[src/rtl/booth2_mul_pkg.sv]
// rtl/booth2_mul_pkg.sv - shared types and Booth digit encoder for the sequential radix-4 multiplier
package booth2_mul_pkg;

    localparam int DATA_W_DEF = 32;

    typedef enum logic [1:0] {
        IDLE,
        COMP,
        ADD,
        DONE
    } state_t;

    typedef enum logic [2:0] {
        ZERO,
        POS1,
        POS2,
        NEG1,
        NEG2
    } booth_t;

    // Radix-4 Booth recoding of the triplet {b[2k+1], b[2k], b[2k-1]}.
    function automatic booth_t booth_encode(input logic [2:0] bits);
        booth_t code;
        case (bits)
            3'b001, 3'b010: code = POS1;
            3'b011:         code = POS2;
            3'b100:         code = NEG2;
            3'b101, 3'b110: code = NEG1;
            default:        code = ZERO;
        endcase
        return code;
    endfunction

endpackage

[src/rtl/booth2_mul_cmp42.sv]
// rtl/booth2_mul_cmp42.sv - single-bit 4-to-2 compressor cell
// Ports:
//   x0..x3  in   four equal-weight input bits
//   cin     in   lateral carry from the column one bit lower
//   sum     out  weight-1 result bit
//   carry   out  weight-2 result bit
//   cout    out  weight-2 lateral carry to the next column (independent of cin)
module booth2_mul_cmp42 (
    input  logic x0,
    input  logic x1,
    input  logic x2,
    input  logic x3,
    input  logic cin,
    output logic sum,
    output logic carry,
    output logic cout
);

    logic t;

    // First full adder folds x0..x2; its carry leaves sideways so cin never
    // depends on cout and the row has no ripple path.
    assign t     = x0 ^ x1 ^ x2;
    assign cout  = (x0 & x1) | (x0 & x2) | (x1 & x2);
    assign sum   = t ^ x3 ^ cin;
    assign carry = (t & x3) | (t & cin) | (x3 & cin);

endmodule

[src/rtl/booth2_mul_csa_row.sv]
// rtl/booth2_mul_csa_row.sv - one row of 4-to-2 compressors folding two partial products into sum/carry
// Ports:
//   s, c        in   current carry-save accumulator
//   pp0, pp1    in   two partial products for this iteration
//   new_s       out  next accumulator sum word
//   new_c       out  next accumulator carry word (bit 0 always zero)
module booth2_mul_csa_row #(
    parameter int W = 64
) (
    input  logic [W-1:0] s,
    input  logic [W-1:0] c,
    input  logic [W-1:0] pp0,
    input  logic [W-1:0] pp1,
    output logic [W-1:0] new_s,
    output logic [W-1:0] new_c
);

    logic [W:0]   chain;
    logic [W-1:0] carry;
    logic         cout_msb_unused;
    logic         carry_msb_unused;

    assign chain[0] = 1'b0;

    for (genvar j = 0; j < W; j++) begin : g_col
        booth2_mul_cmp42 u_cell (
            .x0    (s[j]),
            .x1    (c[j]),
            .x2    (pp0[j]),
            .x3    (pp1[j]),
            .cin   (chain[j]),
            .sum   (new_s[j]),
            .carry (carry[j]),
            .cout  (chain[j+1])
        );
    end

    // Carry bits shift up one column; anything leaving the MSB is dropped
    // (arithmetic is modulo 2^W).
    assign new_c            = {carry[W-2:0], 1'b0};
    assign cout_msb_unused  = chain[W];
    assign carry_msb_unused = carry[W-1];

endmodule

[src/rtl/booth2_mul_seq_ctrl.sv]
// rtl/booth2_mul_seq_ctrl.sv - sequencer for a multi-cycle signed radix-4 Booth multiplier
// Ports:
//   clk, rst_n         clock, synchronous active-low reset
//   in_vld/in_rdy      operand handshake; in_a multiplicand, in_b multiplier (signed)
//   out_vld/out_rdy    result handshake; out_p = in_a*in_b (signed, 2*DATA_W bits)
//   busy               high whenever a job is in flight
module booth2_mul_seq_ctrl
    import booth2_mul_pkg::*;
#(
    parameter int DATA_W = DATA_W_DEF
) (
    input  logic                  clk,
    input  logic                  rst_n,
    input  logic                  in_vld,
    output logic                  in_rdy,
    input  logic [DATA_W-1:0]     in_a,
    input  logic [DATA_W-1:0]     in_b,
    output logic                  out_vld,
    input  logic                  out_rdy,
    output logic [2*DATA_W-1:0]   out_p,
    output logic                  busy
);

    localparam int P_W    = 2 * DATA_W;
    localparam int ITER_N = DATA_W / 4;
    localparam int CNT_W  = $clog2(ITER_N);
    localparam int IDX_W  = $clog2(DATA_W + 1);
    localparam logic [CNT_W-1:0] LAST = CNT_W'(ITER_N - 1);

    state_t            state, next_state;
    logic [CNT_W-1:0]  cnt;
    logic [DATA_W-1:0] a_q, b_q;
    logic [P_W-1:0]    acc_s, acc_c;

    logic [DATA_W:0]   b_ext;
    logic [IDX_W-1:0]  idx0, idx1;
    booth_t            code0, code1;
    logic [P_W-1:0]    pp0, pp1;
    logic [P_W-1:0]    new_s, new_c;

    // Sign-extended multiple of a, negated in full product width so -2a of
    // the most negative operand cannot overflow, then weighted by 4^k.
    function automatic logic [P_W-1:0] gen_pp(input booth_t code,
                                              input logic [DATA_W-1:0] a,
                                              input logic [IDX_W-1:0] sh);
        logic [P_W-1:0] a_ext;
        logic [P_W-1:0] mag;
        a_ext = {{DATA_W{a[DATA_W-1]}}, a};
        case (code)
            POS1:    mag = a_ext;
            POS2:    mag = a_ext << 1;
            NEG1:    mag = -a_ext;
            NEG2:    mag = -(a_ext << 1);
            default: mag = '0;
        endcase
        return mag << sh;
    endfunction

    // b[-1] = 0 is the appended LSB; digit k then sits at b_ext[2k +: 3].
    // Iteration cnt handles digits 2*cnt and 2*cnt+1, i.e. bit offsets 4*cnt and 4*cnt+2.
    assign b_ext = {b_q, 1'b0};
    assign idx0  = IDX_W'({cnt, 2'b00});
    assign idx1  = idx0 + IDX_W'(2);
    assign code0 = booth_encode(b_ext[idx0 +: 3]);
    assign code1 = booth_encode(b_ext[idx1 +: 3]);
    assign pp0   = gen_pp(code0, a_q, idx0);
    assign pp1   = gen_pp(code1, a_q, idx1);

    booth2_mul_csa_row #(
        .W (P_W)
    ) u_csa_row (
        .s     (acc_s),
        .c     (acc_c),
        .pp0   (pp0),
        .pp1   (pp1),
        .new_s (new_s),
        .new_c (new_c)
    );

    always_ff @(posedge clk) begin
        if (!rst_n) begin
            state <= IDLE;
        end else begin
            state <= next_state;
        end
    end

    always_comb begin
        next_state = state;
        case (state)
            IDLE:    if (in_vld)      next_state = COMP;
            COMP:    if (cnt == LAST) next_state = ADD;
            ADD:                      next_state = DONE;
            DONE:    if (out_rdy)     next_state = IDLE;
            default:                  next_state = IDLE;
        endcase
    end

    assign in_rdy  = (state == IDLE);
    assign out_vld = (state == DONE);
    assign busy    = (state != IDLE);

    always_ff @(posedge clk) begin
        if (!rst_n) begin
            cnt   <= '0;
            a_q   <= '0;
            b_q   <= '0;
            acc_s <= '0;
            acc_c <= '0;
            out_p <= '0;
        end else begin
            case (state)
                IDLE: begin
                    if (in_vld) begin
                        a_q   <= in_a;
                        b_q   <= in_b;
                        acc_s <= '0;
                        acc_c <= '0;
                        cnt   <= '0;
                    end
                end
                COMP: begin
                    acc_s <= new_s;
                    acc_c <= new_c;
                    if (cnt != LAST) begin
                        cnt <= cnt + 1'b1;
                    end
                end
                ADD: begin
                    out_p <= acc_s + acc_c;
                end
                default: ;
            endcase
        end
    end

endmodule
[config.mk]
export PLATFORM = ihp-sg13g2
export DESIGN_NAME = booth2_mul_seq_ctrl
export DESIGN_NICKNAME = d
export VERILOG_FILES = /design/src/rtl/booth2_mul_pkg.sv /design/src/rtl/booth2_mul_cmp42.sv /design/src/rtl/booth2_mul_csa_row.sv /design/src/rtl/booth2_mul_seq_ctrl.sv
export SDC_FILE = /design/constraint.sdc
export NUM_CORES = 1
export LEC_CHECK = 0
export ABC_CLOCK_PERIOD_IN_PS = 3500
export BUFFER_PORTS_ARGS = -buffer_cell sg13g2_buf_2
export CAP_MARGIN = 20
export CORE_ASPECT_RATIO = 1.25
export CORE_MARGIN = 30
export CORE_UTILIZATION = 55
export DETAILED_ROUTE_END_ITERATION = 7
export GPL_ROUTABILITY_DRIVEN = 0
export PLACE_DENSITY = 0.73
export SYNTH_ARGS = -nofsm -noshare
export SYNTH_HDL_FRONTEND = slang
export SYNTH_SLANG_ARGS = --single-unit
[constraint.sdc]
create_clock -name clk -period 3.5 [get_ports clk]
set_clock_uncertainty 0.15 [all_clocks]
set_input_delay 0.525 -clock clk [delete_from_list [all_inputs] [get_ports clk]]
set_output_delay 0.525 -clock clk [all_outputs]
set_load 0.02 [all_outputs]
==> results of run 1 <==
-- power breakdown --
group	total, mW	switching [mW]	internal [mW]
clock network	3.07	0.995	2.07
logic	2.09	1.30	0.788
registers	4.28	0.111	4.17
total	9.44	2.41	7.03
-- how the worst min path moves through the flow --
stage	startpoint	endpoint	slack, ns	cells after the start
floorplan	b_q[21]	b_q[21]	0.13	2
global placement	out_p[49]	out_p[49]	0.13	2
detailed placement	out_p[23]	out_p[23]	0.14	2
CTS	out_p[23]	out_p[23]	0.15	2
global route	in_a[31]	a_q[31]	0.15	3
finish	out_p[23]	out_p[23]	0.14	2
-- synthesized netlist by cell type (9+ instances only) --
cell type,n
dfrbpq_1,259
and2_1,83
nand2b_1,38
a221oi_1,67
inv_1,106
xnor2_1,180
or2_1,50
nor2b_1,26
o21ai_1,422
a21oi_1,352
mux4_1,47
nand4_1,47
nand3_1,151
nor2_1,385
buf_4,26
and3_1,22
nor4_1,27
buf_8,9
xor2_1,117
a21o_1,113
buf_2,96
nor3_1,126
a22oi_1,95
mux2_1,74
and4_1,14
nand3b_1,19
buf_1,389
nand2_1,461
or3_1,26
-- per-stage QoR --
stage / std cells / total power [mW]
after floorplan: 4104 / 5.87
after global placement: 4075 / 6.30
after detailed placement: 4075 / 6.33
after CTS: 4125 / 9.40
after global routing: 4126 / 9.74
final: 4126 / 9.44
-- sequential cells by signal, indices dropped and copies added, names as in the netlist --
register / cells
cnt: 3
out_p: 64
b_q: 32
acc_c: 62
state: 2
a_q: 32
acc_s: 64
-- timing repair --
item	4_1_cts	5_1_grt
setup buffers	0	1
endpoints found under the setup margin	0	1
gates resized for setup	0	1
-- cell type report --
type                       instances  area share [%]
timing repair buffer             493            7.54
sequential                       259            24.5
clock buffer                      50            4.38
tie                              259            3.63
multi-input combinational       2959            58.9
inverter                         106            1.11
-- layout by cell type, fill, tap and decap left out, types with 4 or more instances in the layout --
master    synthesis  final
a21o_1          113    113
and3_1           22     22
nand2b_1         38     38
nand2_1         461    461
xor2_1          117    117
nand3_1         151    151
nor4_2            5      5
xnor2_1         180    180
nor4_1           27     27
nor2_1          385    385
buf_16            1     50
and2_1           83     83
or4_1             5      5
nor3_1          126    125
inv_1           106    106
buf_2            96    154
mux2_1           74     74
buf_1           389    335
dfrbpq_1        259    259
or3_1            26     26
nand3b_1         19     19
tiehi             1    259
nor3_2            3      4
a22oi_1          95     95
o21ai_1         422    422
or2_1            50     50
a21oi_1         352    352
nor2b_1          26     26
a221oi_1         67     67
mux4_1           47     47
nand4_1          47     47
and4_1           14     14
-- worst max-delay path: cells and delay by family, from the launching register on --
kind	cells	cell delay [ns]
compound gates	4	0.82
buf+inv	2	0.40
flops	1	0.37
mux	2	0.61
simple gates	2	0.29
xor+xnor	3	0.50
-- layer usage --
metal   global-route usage [%]  vias up  wire, um
Metal1                       -    13700         -
Metal2                    28.7    12800     56100
Metal3                    19.4     1345     54300
Metal4                    1.51       25     11500
Metal5                 0.00267        -       132
-- logic make-up after synthesis --
logic type      count (synthesis)  synth area share [%]
xor+xnor                      297                  8.97
buf+inv                       627                  10.2
flops                         259                  26.4
simple gates                 1491                  26.1
compound gates               1050                  21.8
other cells                     1                0.0151
mux                           121                  6.52
==> impl_metrics.json, run 1 <==
{
  "peakVddDrop_mv": 5.34,
  "cts_tree": "done",
  "regToRegStartpoint": "cnt[0]",
  "tap_cells": 0,
  "relSlewSlack_pct": 73.2,
  "status": "completed",
  "power_leakage_nw": 2400,
  "clk_latency_ns": 0.29,
  "slew_violations": 0,
  "postSynthCellCount": 3846,
  "setup_tns_ns": 0,
  "antenna_found_initial": 1,
  "grt_overflow": 0,
  "syn_area_um2": 48100,
  "syn_avg_cell_area_um2": 12.5,
  "pwr_density_cell_nw_per_um2": 182,
  "fillers": 4943,
  "wl_per_cell_um": 29.6,
  "initial_core_util_pct": 55.4,
  "cts-buffers-inserted": 42,
  "cp_max_fo": 8,
  "fin_crit_sh_pct": 94.6,
  "drc": 0,
  "grt_setup_unrepaired": "no",
  "worstSetupPathType": "reg -> reg",
  "place_area_um2": 49500,
  "drv_cap": 0,
  "drive_gt1_share_pct": 5.36,
  "yosysTopAreaCell": "dfrbpq_1",
  "path_cells": "buf_8 -> mux4_1 -> a21oi_1 -> buf_2 -> nand4_1 -> a22oi_1 -> nor2_1 -> mux4_1 -> o21ai_1 -> xor2_1 -> xor2_1 -> xnor2_1 -> o21ai_1",
  "grt_pass1_vias": 26300,
  "slowest_stage": "dfrbpq_1",
  "htree_levels": 3,
  "drv_fanout": 0,
  "start_kind": "flop",
  "hold_viol_final": 0,
  "grt_pass1_wl_um": 183000,
  "ff2ff_path_depth": 13,
  "critPathMaxStageDelay_ns": 0.37,
  "die_y_um": 391,
  "route.vias.total": 27800,
  "ys_types": 36,
  "ys_seq_area_share_pct": 26.4,
  "antennaDiodeCount": 0,
  "ios": 135,
  "setup_viol": 0,
  "postRouteAntennaNets": 0,
  "end_kind": "flop",
  "die_w_um": 324,
  "reg2reg_to": "acc_s[43]",
  "whs_ns": 0.141,
  "register_area_um2": 12700,
  "dp.final_hpwl_um": 102000,
  "setup_ws_ns": 0.189,
  "wl_um": 122000,
  "endpoint": "acc_s[43]",
  "syn_to_final_growth_pct": 7.74,
  "port_buffers": 134,
  "crit_path_start": "cnt[0]",
  "arrival_ns": 3.32,
  "cts_sinks": 259,
  "crit_required_ns": 3.51,
  "post-route-min-period_ns": 3.31,
  "rows": 87,
  "multiInputGateArea_um2": 30500,
  "synth_flop_cell": "dfrbpq_1",
  "core-area_um2": 86800,
  "synth.area.top_cells": "dfrbpq_1, o21ai_1, nand2_1",
  "drtIter0Drc": 2264,
  "firstDrtPassIters": 5,
  "worst_slew_pin_slew_ns": 0.672,
  "synth_top_area_share_pct": 26.4,
  "fmax_mhz": 302,
  "post-place-ws_ns": 0.260,
  "worstHoldPathType": "reg -> reg",
  "ys_warn_count": 1,
  "grt_max_degree": 9,
  "nets": 4188,
  "cts_buffer_depth": 3,
  "hold_buffers": 0,
  "grt_usage_pct": 12.1,
  "clk_pin_slew_worst_paths_ns": 0.03,
  "viasPerCell": 6.75,
  "die_area_um2": 127000,
  "fin_util_pct": 59.7,
  "cts-root-buf": "buf_16",
  "final_area_um2": 51800,
  "ys_ff_latch": 259,
  "rrSetupSlack_ns": 0.19
}
(Power assumes the default switching activity.)
==> run 2: changes to the inputs <==
--- a/config.mk
+++ b/config.mk
@@ -14,6 +14,7 @@
 export DETAILED_ROUTE_END_ITERATION = 7
 export GPL_ROUTABILITY_DRIVEN = 0
 export PLACE_DENSITY = 0.73
+export REMOVE_ABC_BUFFERS = 1
 export SYNTH_ARGS = -nofsm -noshare
 export SYNTH_HDL_FRONTEND = slang
 export SYNTH_SLANG_ARGS = --single-unit
==> impl_metrics.json, run 2 (synthesized netlist as in run 1, its figures left out) <==
{
  "status": "completed",
  "drt-metal2-wl_um": 55400,
  "crit_top_cell": "buf_1",
  "drive_gt1_share_pct": 5.22,
  "critPathBufInv": 7,
  "die_area_um2": 127000,
  "grt_max_degree": 9,
  "rows": 87,
  "path_cells": "buf_1 -> buf_1 -> buf_1 -> buf_1 -> buf_1 -> buf_1 -> buf_1 -> mux4_1 -> a22oi_1 -> xnor2_1 -> xor2_1 -> xnor2_1 -> o21ai_1",
  "firstDrtPassIters": 5,
  "dp.final_hpwl_um": 99100,
  "drc": 0,
  "crit_required_ns": 3.51,
  "htree_levels": 3,
  "port_buffers": 134,
  "grt_usage_pct": 12.0,
  "clk_latency_ns": 0.29,
  "fillers": 4932,
  "multiInputGateArea_um2": 30500,
  "slowest_stage": "mux4_1",
  "setup_ws_ns": 0.143,
  "wl_um": 120000,
  "end_kind": "flop",
  "cts_sinks": 259,
  "pwr_density_cell_nw_per_um2": 182,
  "whs_ns": 0.141,
  "drv_fanout": 0,
  "setup_tns_ns": 0,
  "cp_max_fo": 8,
  "setup_viol": 0,
  "power_leakage_nw": 2400,
  "ios": 135,
  "hold_buffers": 0,
  "clk_pin_slew_worst_paths_ns": 0.02,
  "layout_common_cells": "nand2_1, o21ai_1, nor2_1",
  "fmax_mhz": 298,
  "fin_util_pct": 59.8,
  "cpLargestDelayFamily": "buffers and inverters",
  "worstHoldPathType": "reg -> reg",
  "worst_slew_pin_slew_ns": 0.636,
  "wl_metal3_um": 52000,
  "top_regs": "acc_s (64), out_p (64), acc_c (62)",
  "holdCritStartpoint": "out_p[21]",
  "postRouteAntennaNets": 0,
  "hold_viol_final": 0,
  "wl_per_cell_um": 29.1,
  "slew_violations": 0,
  "rrSetupSlack_ns": 0.14,
  "route.vias.total": 27800,
  "drv_cap": 0,
  "regToRegStartpoint": "cnt[0]",
  "post-place-ws_ns": 0.238,
  "viasPerCell": 6.72,
  "worstSetupPathType": "reg -> reg",
  "relSlewSlack_pct": 74.6,
  "drtIter0Drc": 2150,
  "reg2reg_to": "acc_s[17]",
  "antenna_found_initial": 0,
  "ff2ff_path_depth": 13,
  "syn_to_final_growth_pct": 7.91,
  "holdPathEnd": "out_p[21]",
  "cts_setup_buffers": 0,
  "min_path_cells": 2,
  "metal4_length_um": 12700,
  "cts_buffer_depth": 3,
  "finalNonFillerCells": 4137,
  "start_kind": "flop",
  "critPathMaxStageDelay_ns": 0.30,
  "cts-buffers-inserted": 42,
  "post-route-min-period_ns": 3.36,
  "grt_overflow": 0,
  "peakVddDrop_mv": 6.96,
  "antennaDiodeCount": 0,
  "grt_setup_unrepaired": "no",
  "cts_tree": "done",
  "core-area_um2": 86800,
  "grt_pass1_wl_um": 181000,
  "cts-root-buf": "buf_16",
  "grt_pass1_vias": 26400,
  "register_area_um2": 12700,
  "fin_crit_sh_pct": 95.9,
  "die_w_um": 324,
  "final_common_cell": "nand2_1",
  "tap_cells": 0,
  "die_y_um": 391,
  "initial_core_util_pct": 55.4,
  "nets": 4199,
  "arrival_ns": 3.37,
  "dp_cells": 4087
}
==> run 2: timing repair <==
item | in CTS | in global routing
endpoints found under the setup margin | 0 | 1
hold endpoints to repair | 0 | 0
gates resized for setup | 0 | 0
==> run 2: per-stage QoR <==
step | cell area (um^2) | total power [mW]
after floorplan | 45600 | 5.75
after global placement | 49600 | 6.28
after detailed placement | 49600 | 6.31
after CTS | 51900 | 9.39
after global routing | 51900 | 9.75
final | 51900 | 9.43
==> run 2: area by class of cell <==
class / count / area share (%)
Inverter: 106 / 1.11
Sequential cell: 259 / 24.5
Timing Repair Buffer: 504 / 7.70
Clock buffer: 50 / 4.37
Tie cell: 259 / 3.62
Multi-Input combinational cell: 2959 / 58.7
==> run 2: report_power, final <==
part	internal [mW]	total, mW	switching, mW
combinational	0.787	2.07	1.29
clock	2.08	3.08	1.01
sequential	4.17	4.28	0.109
==> run 2: per-layer routing <==
| metal | vias to the layer above | GRT usage, % | part of all wire, % |
|---|---|---|---|
| Metal5 | - | 0 | 0.16 |
| Metal4 | 33 | 1.58 | 11 |
| Metal3 | 1438 | 18.5 | 43 |
| Metal2 | 12700 | 28.9 | 46 |
| Metal1 | 13700 | - | - |
==> run 2: how the worst max path moves through the flow <==
stage,slack [ns],endpoint,depth (start not counted),startpoint
global route,0.001,acc_c[32],15,cnt[0]
CTS,0.22,acc_s[34],16,cnt[0]
finish,0.14,acc_s[17],13,cnt[0]
global placement,0.23,acc_s[17],13,cnt[0]
detailed placement,0.24,acc_s[17],13,cnt[0]
floorplan,-2.25,acc_s[45],12,cnt[0]
==> run 2: worst register-to-register path: cells and delay by family, from the launching register on <==
kind / cells / stage delay [ns]
AOI/OAI and AO/OA: 2 / 0.28
xor gates and xnor gates: 3 / 0.51
buffers and inverters: 7 / 1.71
DFF: 1 / 0.29
muxes: 1 / 0.31
==> run 3: changes to the inputs <==
--- a/config.mk
+++ b/config.mk
@@ -10,11 +10,12 @@
 export CAP_MARGIN = 20
 export CORE_ASPECT_RATIO = 1.25
 export CORE_MARGIN = 30
-export CORE_UTILIZATION = 55
+export CORE_UTILIZATION = 60
 export DETAILED_ROUTE_END_ITERATION = 7
 export GPL_ROUTABILITY_DRIVEN = 0
-export PLACE_DENSITY = 0.73
+export PLACE_DENSITY = 0.79
 export REMOVE_ABC_BUFFERS = 1
+export SLEW_MARGIN = 15
 export SYNTH_ARGS = -nofsm -noshare
 export SYNTH_HDL_FRONTEND = slang
 export SYNTH_SLANG_ARGS = --single-unit
==> impl_metrics.json, run 3 (synthesized netlist as in run 1, its figures left out) <==
{
  "grt_overflow": 0,
  "use_metal4_pct": 1.62,
  "wl_per_cell_um": 28.9,
  "syn_to_final_growth_pct": 8.03,
  "layout_common_cells": "nand2_1, o21ai_1, nor2_1",
  "finalNonFillerCells": 4142,
  "end_kind": "flop",
  "grt_pass1_wl_um": 180000,
  "drt-metal2-wl_um": 54800,
  "firstDrtPassIters": 6,
  "arrival_ns": 3.33,
  "dp.final_hpwl_um": 98000,
  "metal4_length_um": 13200,
  "antennaDiodeCount": 0,
  "relSlewSlack_pct": 74.4,
  "worstHoldPathType": "reg -> reg",
  "nets": 4204,
  "port_buffers": 134,
  "top_regs": "acc_s (64), out_p (64), acc_c (62)",
  "setup_viol": 0,
  "core-area_um2": 79400,
  "fin_crit_sh_pct": 95.0,
  "clk_latency_ns": 0.28,
  "grt-busiest-layer": "Metal2",
  "cts-buffers-inserted": 42,
  "grt_use_metal3_pct": 19.7,
  "wl_um": 120000,
  "antenna_found_initial": 0,
  "cts_tree": "done",
  "drc": 0,
  "worst_slew_pin_slew_ns": 0.641,
  "hold_viol_final": 0,
  "peakVddDrop_mv": 10.2,
  "grt_usage_pct": 12.9,
  "setup_tns_ns": 0,
  "final_common_cell": "nand2_1",
  "post-route-min-period_ns": 3.32,
  "pwr_density_cell_nw_per_um2": 181,
  "initial_core_util_pct": 60.6,
  "cp_max_fo": 8,
  "clk_pin_slew_worst_paths_ns": 0.02,
  "status": "completed",
  "drv_cap": 0,
  "drtIter0Drc": 2458,
  "drive_gt1_share_pct": 5.50,
  "final_area_um2": 51900,
  "route.vias.total": 28200,
  "place_area_um2": 49700,
  "use_metal2_pct": 31.3,
  "cts_sinks": 259,
  "viasPerCell": 6.82,
  "slew_violations": 0,
  "fmax_mhz": 301,
  "start_kind": "flop",
  "die_w_um": 313,
  "worstSetupPathType": "reg -> reg",
  "postRouteAntennaNets": 0,
  "cts_buffer_depth": 3,
  "rrSetupSlack_ns": 0.18,
  "die_y_um": 377,
  "tap_cells": 0,
  "power_leakage_nw": 1940,
  "htree_levels": 3,
  "ios": 135,
  "grt_setup_unrepaired": "no",
  "wl_metal3_um": 51100,
  "crit_required_ns": 3.50,
  "cts-root-buf": "buf_16",
  "die_area_um2": 118000,
  "rows": 83,
  "dp_cells": 4089,
  "grt_pass1_vias": 26500,
  "drv_fanout": 0,
  "grt_max_degree": 9
}
-- run 3: cell types whose count changed in the layout (fill, tap and decap cells not counted) --
cell,change
buf_2,+13
nor2_1,-1
buf_1,-6
buf_8,+1
nor2_2,+1
buf_4,-3
-- run 3: timing repair --
item	in CTS	in global routing
gates resized for setup	0	1
setup buffers	0	3
endpoints found under the setup margin	0	14
hold buffers	0	0
-- run 3: layer usage --
| metal | vias to the layer above | part of all wire, % |
|---|---|---|
| Metal5 | - | 0.33 |
| Metal4 | 68 | 11 |
| Metal3 | 1611 | 43 |
| Metal2 | 12900 | 46 |
| Metal1 | 13700 | - |
-- run 3: critical path: stages, from the launching register on --
cell,delay [ns]
dfrbpq_1,0.32
mux4_1,0.36
mux2_1,0.23
buf_1,0.18
buf_1,0.20
nor2_2,0.15
nor2_1,0.08
buf_1,0.14
buf_4,0.13
a221oi_1,0.27
mux2_1,0.19
nor2_1,0.05
a21oi_1,0.21
mux2_1,0.23
xor2_1,0.14
xnor2_1,0.11
o21ai_1,0.06
-- run 3: area by class of cell --
type	count	area [um^2]
Sequential cell	259	12700
Clock buffer	50	2270
Timing Repair Buffer	509	4050
Tie cell	259	1880
Fill cell	4294	27400
Multi-Input combinational cell	2959	30500
Inverter	106	577
-- run 3: through the flow --
step	util [%]	power (mW)	hold WS [ns]	worst slack, ns
final	65.5	9.42	0.139	0.176
after global routing	65.5	9.71	0.159	0.0173
after CTS	65.4	9.37	0.141	0.129
after detailed placement	62.6	6.31	0.134	0.147
after global placement	62.6	6.27	0.131	0.195
after floorplan	-	5.75	0.127	-2.25
-- run 3: worst paths after layout --
kind              cells past startpoint         to       from
setup / recovery                     16  acc_s[44]     cnt[0]
hold / removal                        2  out_p[22]  out_p[22]
setup reg to reg                     16  acc_s[44]     cnt[0]
hold reg to reg                       2  out_p[22]  out_p[22]
-- run 3: report_power, final --
| part | switching, mW | total, mW | internal [mW] |
|---|---|---|---|
| registers | 0.112 | 4.28 | 4.17 |
| logic | 1.28 | 2.08 | 0.793 |
| clock network | 0.991 | 3.07 | 2.08 |
| total | 2.39 | 9.42 | 7.03 |
